==> src/rtl/uart_word_tx.sv <==
// uart_word_tx: sends a fixed ASCII word as back-to-back UART frames, one
// start request per word. Frames are 8N1 by default; defining the macro
// UART_TX_PARITY_EN inserts an even-parity bit before the stop bit (8E1).
// Contains a baud-interval counter, a bit-serialiser FSM and a byte sequencer.
module uart_word_tx #(
    parameter int unsigned          CLK_SPEED = 50_000_000,
    parameter int unsigned          BAUD      = 115_200,
    parameter int unsigned          WORD_LEN  = 4,
    parameter logic [8*WORD_LEN-1:0] WORD     = "HELO",
    parameter int unsigned          WIDTH     = 16
) (
    input  logic                              clk,
    input  logic                              rst,
    input  logic                              start,
    output logic                              tx,
    output logic                              busy,
    output logic                              done,
    output logic [$clog2(WORD_LEN+1)-1:0]     byte_idx
);

    localparam int unsigned IDX_W = $clog2(WORD_LEN + 1);
    localparam int unsigned DIV   = CLK_SPEED / BAUD;
    localparam logic [WIDTH-1:0] DIV_M1   = WIDTH'(DIV - 1);
    localparam logic [IDX_W-1:0] LAST_IDX = IDX_W'(WORD_LEN - 1);

    typedef enum logic [2:0] {
        S_IDLE,
        S_START,
        S_DATA,
        S_PARITY,
        S_STOP
    } state_t;

    state_t             state_q;
    logic [WIDTH-1:0]   baud_q;
    logic [WIDTH-1:0]   baud_d;
    logic [2:0]         bit_q;
    logic [7:0]         shift_q;
    logic               tx_q;
    logic               busy_q;
    logic               done_q;
    logic [IDX_W-1:0]   idx_q;
`ifdef UART_TX_PARITY_EN
    logic               par_q;
`endif

    logic               bit_end_c;
    logic               last_char_c;
    logic [7:0]         first_char_c;
    logic [7:0]         next_char_c;

    // Character k of WORD, leftmost character is k = 0.
    function automatic logic [7:0] char_at(input logic [IDX_W-1:0] idx);
        logic [8*WORD_LEN-1:0] w;
        w = WORD >> (8 * (WORD_LEN - 1 - 32'(idx)));
        return w[7:0];
    endfunction

    // Baud counter next value and sequencer lookups.
    always_comb begin
        bit_end_c    = (baud_q == DIV_M1);
        last_char_c  = (idx_q == LAST_IDX);
        first_char_c = char_at(IDX_W'(0));
        next_char_c  = char_at(idx_q + IDX_W'(1));
        baud_d       = baud_q + WIDTH'(1);
        if (state_q == S_IDLE || bit_end_c) begin
            baud_d = '0;
        end
    end

    // Serialiser FSM with registered line, status and character index.
    always_ff @(posedge clk) begin
        if (rst) begin
            state_q <= S_IDLE;
            baud_q  <= '0;
            bit_q   <= '0;
            shift_q <= '0;
            tx_q    <= 1'b1;
            busy_q  <= 1'b0;
            done_q  <= 1'b0;
            idx_q   <= '0;
`ifdef UART_TX_PARITY_EN
            par_q   <= 1'b0;
`endif
        end else begin
            done_q <= 1'b0;
            baud_q <= baud_d;
            case (state_q)
                S_IDLE: begin
                    tx_q <= 1'b1;
                    if (start) begin
                        state_q <= S_START;
                        tx_q    <= 1'b0;
                        busy_q  <= 1'b1;
                        idx_q   <= '0;
                        shift_q <= first_char_c;
`ifdef UART_TX_PARITY_EN
                        par_q   <= ^first_char_c;
`endif
                    end
                end
                S_START: begin
                    if (bit_end_c) begin
                        state_q <= S_DATA;
                        bit_q   <= '0;
                        tx_q    <= shift_q[0];
                    end
                end
                S_DATA: begin
                    if (bit_end_c) begin
                        if (bit_q == 3'd7) begin
                            bit_q   <= '0;
`ifdef UART_TX_PARITY_EN
                            state_q <= S_PARITY;
                            tx_q    <= par_q;
`else
                            state_q <= S_STOP;
                            tx_q    <= 1'b1;
`endif
                        end else begin
                            bit_q   <= bit_q + 3'd1;
                            shift_q <= {1'b0, shift_q[7:1]};
                            tx_q    <= shift_q[1];
                        end
                    end
                end
`ifdef UART_TX_PARITY_EN
                S_PARITY: begin
                    if (bit_end_c) begin
                        state_q <= S_STOP;
                        tx_q    <= 1'b1;
                    end
                end
`endif
                S_STOP: begin
                    if (bit_end_c) begin
                        if (!last_char_c) begin
                            state_q <= S_START;
                            tx_q    <= 1'b0;
                            idx_q   <= idx_q + IDX_W'(1);
                            shift_q <= next_char_c;
`ifdef UART_TX_PARITY_EN
                            par_q   <= ^next_char_c;
`endif
                        end else begin
                            state_q <= S_IDLE;
                            tx_q    <= 1'b1;
                            busy_q  <= 1'b0;
                            done_q  <= 1'b1;
                            idx_q   <= '0;
                        end
                    end
                end
                default: begin
                    state_q <= S_IDLE;
                    tx_q    <= 1'b1;
                    busy_q  <= 1'b0;
                    idx_q   <= '0;
                end
            endcase
        end
    end

    assign tx       = tx_q;
    assign busy     = busy_q;
    assign done     = done_q;
    assign byte_idx = idx_q;

endmodule
==> config.mk <==
export PLATFORM = ihp-sg13g2
export DESIGN_NAME = uart_word_tx
export DESIGN_NICKNAME = d
export VERILOG_FILES = /design/src/rtl/uart_word_tx.sv
export SDC_FILE = /design/constraint.sdc
export NUM_CORES = 1
export LEC_CHECK = 0
export ABC_AREA = 1
export BUFFER_PORTS_ARGS = -buffer_cell sg13g2_buf_2
export CAP_MARGIN = 5
export CORE_MARGIN = 20
export CORE_UTILIZATION = 50
export CTS_CLUSTER_SIZE = 5
export DETAILED_ROUTE_END_ITERATION = 8
export PLACE_DENSITY = 0.79
export SLEW_MARGIN = 20
export SYNTH_ARGS = -nofsm -noshare
export SYNTH_HDL_FRONTEND = slang
export SYNTH_SLANG_ARGS = --single-unit
==> constraint.sdc <==
create_clock -name clk -period 1.6 [get_ports clk]
set_input_delay 0.08 -clock clk [delete_from_list [all_inputs] [get_ports clk]]
set_output_delay 0.08 -clock clk [all_outputs]
set_load 0.05 [all_outputs]
==> results.sh, run 1 <==
export IMPL_outcome="finished, final reports clean"
export IMPL_tightest_slew_ps=230.7
export IMPL_p_seq_frac=0.589
export IMPL_grt_use_total=0.04911
export IMPL_dp_cells=259
export IMPL_dieArea_um2=14350
export IMPL_finalPower_mw=2.476
export IMPL_route_metal4_wl_um=79
export IMPL_mostFrequentLayoutCells="38 x inv_1, 35 x tiehi, 34 x nor2_1, 34 x dfrbpq_1, 23 x nor3_1"
export IMPL_finalClockSkew_ps=5.261
export IMPL_synth_cells=213
export IMPL_worst_slack_ps=97.87
export IMPL_ios=9
export IMPL_pwr_density_cell_nw_per_um2=654.5
export IMPL_p_leak_nw=148.8
export IMPL_period_minus_slack_ps=1502
export IMPL_end_kind="flop"
export IMPL_slew_headroom=0.9080
export IMPL_viasPerCell=5.349
export IMPL_worstPathMaxFanout=8
export IMPL_routed_wl_metal3_um=2108
export IMPL_finalCritPeriodShare=0.9388
export IMPL_wirelength_um=4743
export IMPL_synthMuxAreaShare=0
export IMPL_antenna_found_initial=0
export IMPL_ys_seq_area_frac=0.5385
export IMPL_start_kind="flop"
export IMPL_hp_start="start"
export IMPL_clock_sinks=35
export IMPL_synth_area_per_cell_um2=14.95
export IMPL_hold_viol=0
export IMPL_drv_cap=0
export IMPL_worstReg2RegStart="baud_q[6]"
export IMPL_cts_htree_levels=3
export IMPL_fin_area_um2=3783
export IMPL_routedLengthmetal2_um=2521
export IMPL_die_w_um=119.8
export IMPL_grt_pass1_vias=1516
export IMPL_max_freq_mhz=665.7
export IMPL_final_setup_viol_count=0
export IMPL_route_detailed_wl_per_inst_um=16.70
export IMPL_clk_pin_slew_ps=40
export IMPL_p_int_mw=1.802
export IMPL_start_util=0.5318
export IMPL_drv_fanout=0
export IMPL_drt_iter0_markers=40
export IMPL_cp_arrival_ps=1590
export IMPL_synth_warnings=1
export IMPL_yosys_register_bits=35
export IMPL_drive_above_1_share=0.1021
export IMPL_p_comb_frac=0.240
export IMPL_portBuffers=8
export IMPL_clockRootBuffer="buf_4"
export IMPL_overflow=0
export IMPL_power_switching_uw=673.5
export IMPL_final_common_cell="inv_1"
export IMPL_clkLatencyLatePin_ps=220
export IMPL_ant_nets=0
export IMPL_synthXorXnorAreaFrac=0
export IMPL_hold_path_class="input pin to flop"
export IMPL_rows=20
export IMPL_fin_cells=284
export IMPL_post_synth_num_cell_types=25
export IMPL_synthesis_area_um2=3184
export IMPL_grt_pass1_wl_um=7862
export IMPL_drc=0
export IMPL_area_growth_pct=18.80
export IMPL_first_pass_iters=4
export IMPL_placed_cell_area_um2=3533
export IMPL_synth_comb_area_leader="simple AND/OR/NAND/NOR gates"
export IMPL_vias=1519
export IMPL_crit_required_ps=1690
export IMPL_tritoncts="done"
export IMPL_synth_simple_gate_area_frac=0.2752
export IMPL_die_h_um=119.8
export IMPL_n_antenna_cell=0
export IMPL_crit_type="flop to flop"
export IMPL_cts_made_buffers=9
export IMPL_hpwl_um=3498
export IMPL_synth_compound_area_share=0.1145
export IMPL_clockBufferDepth=2
export IMPL_gp_congestion=0.4633
export IMPL_clockPowerShare=0.171
export IMPL_core_area_um2=5988
export IMPL_maxSlewViolCount=0
export IMPL_taps=0
export IMPL_crit_start="baud_q[6]"
export IMPL_grt_max_degree=9
export IMPL_post_place_ws_ps=132.6
export IMPL_ir_drop_mv=8.132
export IMPL_p_sw_frac=0.2720
export IMPL_fin_nets=284
worst paths after layout:
kind / slack, ps / endpoint / cells after the start
max reg2reg: 100 / shift_q[3] / 10
max: 100 / shift_q[3] / 10
min: 260 / state_q[1] / 5
min reg2reg: 300 / bit_q[2] / 2
power groups by stage:
stage | Clock [mW] | Sequential (mW) | Combinational [mW]
floorplan | 0 | 1.51 | 0.400
global placement | 0 | 1.47 | 0.581
detailed placement | 0 | 1.47 | 0.588
CTS | 0.438 | 1.46 | 0.592
global route | 0.472 | 1.47 | 0.668
finish | 0.423 | 1.46 | 0.594
cells in the mapped netlist:
cell type	count	area, um^2
inv_4	1	10.89
nand3b_1	1	12.70
and3_1	1	12.70
nand2_2	2	21.77
nand4_1	2	21.77
a22oi_1	3	32.55
tiehi	1	7.258
nand3_1	4	36.29
buf_1	3	21.77
nor4_1	3	32.66
nand2b_1	5	45.36
o21ai_1	14	127.0
nor2_1	34	246.8
nor2b_2	1	12.70
nor2b_1	3	27.22
nand2b_2	1	14.52
a21oi_1	21	190.5
a221oi_1	1	14.52
and2_1	1	9.072
nor3_2	4	65.32
dfrbpq_1	35	1715
inv_1	33	179.6
nand2_1	15	108.9
buf_2	1	9.072
nor3_1	23	208.7
registers in the layout (all words and copies together) (netlist names):
register,cells
busy,1
done,1
baud_q,16
state_q,3
bit_q,3
tx,1
shift_q,7
byte_idx,3
metrics by stage:
step | TNS, ps | hold slack (ps) | util
floorplan | 0 | 219.1 | -
global placement | 0 | 228.8 | 0.5900
detailed placement | 0 | 234.0 | 0.5900
CTS | 0 | 237.3 | 0.6191
global route | -594.9 | 272.1 | 0.6318
finish | 0 | 258.4 | 0.6318
repair_timing:
action | 4_1_cts | 5_1_grt
endpoints found under the hold margin | 1 | 0
hold buffers | 1 | 0
resized for setup | 0 | 1
setup buffers | 0 | 10
setup endpoints to repair | 0 | 2
critical path, stage by stage, from the launching register on:
cell	delay (ps)
dfrbpq_1	200
inv_1	50
nand4_1	140
nor4_1	190
nand2_1	200
o21ai_1	80
nand2_1	90
inv_1	100
buf_1	180
o21ai_1	80
a21oi_1	70
final cells by class:
| class | instances | area, um^2 |
|---|---|---|
| clock inverters | 5 | 27.22 |
| repair buffers | 27 | 223.2 |
| fillers | 329 | 2205 |
| inverters | 34 | 190.5 |
| multi-input cells | 139 | 1241 |
| flip-flops and latches | 35 | 1716 |
| clock buffers | 9 | 130.6 |
| tie cells | 35 | 254.0 |
routing by layer:
metal / part of all wire / global-route usage / vias up
Metal1: - / - / 833
Metal2: 0.53 / 0.1231 / 662
Metal3: 0.44 / 0.07890 / 22
Metal4: 0.017 / 0 / 2
Metal5: 0.0074 / 0 / -
cells by family (layout without fill, tap and decap cells):
family | Yosys count | after routing
buf+inv | 38 | 75
other cells | 1 | 35
simple gates | 100 | 100
flops | 35 | 35
compound gates | 39 | 39
Note: power is estimated with default switching activity, not from simulation.
==> run 2, diff against run 1 <==
--- a/config.mk
+++ b/config.mk
@@ -8,11 +8,14 @@
 export ABC_AREA = 1
 export BUFFER_PORTS_ARGS = -buffer_cell sg13g2_buf_2
 export CAP_MARGIN = 5
+export CORE_ASPECT_RATIO = 1.25
 export CORE_MARGIN = 20
 export CORE_UTILIZATION = 50
 export CTS_CLUSTER_SIZE = 5
 export DETAILED_ROUTE_END_ITERATION = 8
 export PLACE_DENSITY = 0.79
+export SETUP_SLACK_MARGIN = 0.02
+export SKIP_CTS_REPAIR_TIMING = 1
 export SLEW_MARGIN = 20
 export SYNTH_ARGS = -nofsm -noshare
 export SYNTH_HDL_FRONTEND = slang
==> results.sh, run 2 (same netlist as run 1, synthesis figures left out) <==
export IMPL_antenna_found_initial=0
export IMPL_rsz0062_at_grt="false"
export IMPL_ant_nets=0
export IMPL_finalPower_mw=2.475
export IMPL_cts_made_buffers=9
export IMPL_grt_pass1_vias=1434
export IMPL_drive_above_1_share=0.09286
export IMPL_final_core_util=0.6330
export IMPL_clockBufferDepth=2
export IMPL_route_detailed_wl_per_inst_um=17.60
export IMPL_fin_nets=280
export IMPL_clk_pin_slew_ps=40
export IMPL_route_metal4_wl_um=302
export IMPL_drv_fanout=0
export IMPL_reg_top3="baud_q: 16 flops, shift_q: 7 flops"
export IMPL_routedLengthmetal2_um=2846
export IMPL_regMostFlops="baud_q"
export IMPL_dieArea_um2=14390
export IMPL_finalCritPeriodShare=0.9216
export IMPL_mostFrequentLayoutCells="38 x inv_1, 35 x dfrbpq_1, 35 x tiehi"
export IMPL_grt_pass1_wl_um=7999
export IMPL_worstPathMaxFanout=4
export IMPL_first_pass_iters=4
export IMPL_slew_headroom=0.8956
export IMPL_max_freq_mhz=678.2
export IMPL_end_kind="flop"
export IMPL_p_leak_nw=149.9
export IMPL_outcome="finished, final reports clean"
export IMPL_die_w_um=111.4
export IMPL_fin_tns_setup_ps=0
export IMPL_gp_congestion=0.4699
export IMPL_final_setup_viol_count=0
export IMPL_cp_cell_sequence="nand2_2 > nor3_2 > nand4_1 > nor3_2 > nand3_1 > nor3_2 > buf_1 > o21ai_1 > nor2b_1"
export IMPL_ios=9
export IMPL_grt_use_total=0.05056
export IMPL_clkLatencyLatePin_ps=220
export IMPL_vias=1524
export IMPL_drc=0
export IMPL_tritoncts="done"
export IMPL_hpwl_um=3712
export IMPL_crit_type="flop to flop"
export IMPL_grt_max_degree=9
export IMPL_wirelength_um=4927
export IMPL_start_util=0.5390
export IMPL_cts_htree_levels=3
export IMPL_cpMostUsedCell="nor3_2"
export IMPL_ir_drop_mv=3.248
export IMPL_start_kind="flop"
export IMPL_area_growth_pct=17.44
export IMPL_taps=0
export IMPL_n_fill_cell=304
export IMPL_finalClockSkew_ps=3.930
export IMPL_crit_family="simple AND/OR/NAND/NOR gates"
export IMPL_fin_hold_ws_ps=33.58
export IMPL_crit_required_ps=1700
export IMPL_drv_cap=0
export IMPL_overflow=0
export IMPL_cp_arrival_ps=1580
export IMPL_path_buf_inv=1
export IMPL_largest_reg_flops=16
export IMPL_tightest_slew_ps=261.8
export IMPL_clockRootBuffer="buf_4"
export IMPL_fin_cells=280
export IMPL_routed_wl_metal3_um=1772
export IMPL_n_antenna_cell=0
export IMPL_max_stage_delay_ps=220
export IMPL_die_h_um=129.2
export IMPL_drt_iter0_markers=94
export IMPL_worst_path_max_delay_cell="dfrbpq_1"
export IMPL_portBuffers=8
export IMPL_maxSlewViolCount=0
export IMPL_pwr_density_cell_nw_per_um2=661.9
export IMPL_final_common_cell="inv_1"
export IMPL_dp_cells=260
export IMPL_hold_path_class="input pin to flop"
export IMPL_core_area_um2=5908
export IMPL_hold_viol=0
export IMPL_rows=22
export IMPL_period_minus_slack_ps=1475
export IMPL_clock_sinks=35
export IMPL_viasPerCell=5.443
-- run 2: layout make-up --
type                       instances  area [um^2]  area share
inverter                          34        190.5     0.05095
clock inverter                     5        27.22    0.007278
tie                               35        254.0     0.06793
sequential                        35         1715      0.4585
timing repair buffer              23        181.4     0.04852
clock buffer                       9        130.6     0.03493
multi-input combinational        139         1241      0.3319
-- run 2: worst paths after layout --
path                            startpoint         end  slack [ps]  cells past startpoint
worst max-delay path             baud_q[0]  baud_q[14]         130                      9
worst min register to register    bit_q[2]    bit_q[2]         290                      2
worst max register to register   baud_q[0]  baud_q[14]         130                      9
worst min-delay path                   rst  shift_q[4]          30                      2
-- run 2: stage by stage --
step	setup WS (ps)	cell area (um^2)
2_1_floorplan	333.0	3431
3_3_place_gp	241.4	3538
3_5_place_dp	155.9	3538
4_1_cts	125.8	3696
5_1_grt	18.18	3739
6_report	125.4	3739
-- run 2: power breakdown --
part / total, mW / switching (mW) / internal, mW
sequential: 1.46 / 0.0630 / 1.39
clock: 0.419 / 0.203 / 0.215
combinational: 0.601 / 0.407 / 0.194
-- run 2: routing by layer --
metal   vias up  global-route usage  share of wire
Metal1      823                   -              -
Metal2      647              0.1464           0.58
Metal3       52             0.06545           0.36
Metal4        2            0.003129          0.061
Metal5        -                   0         0.0010
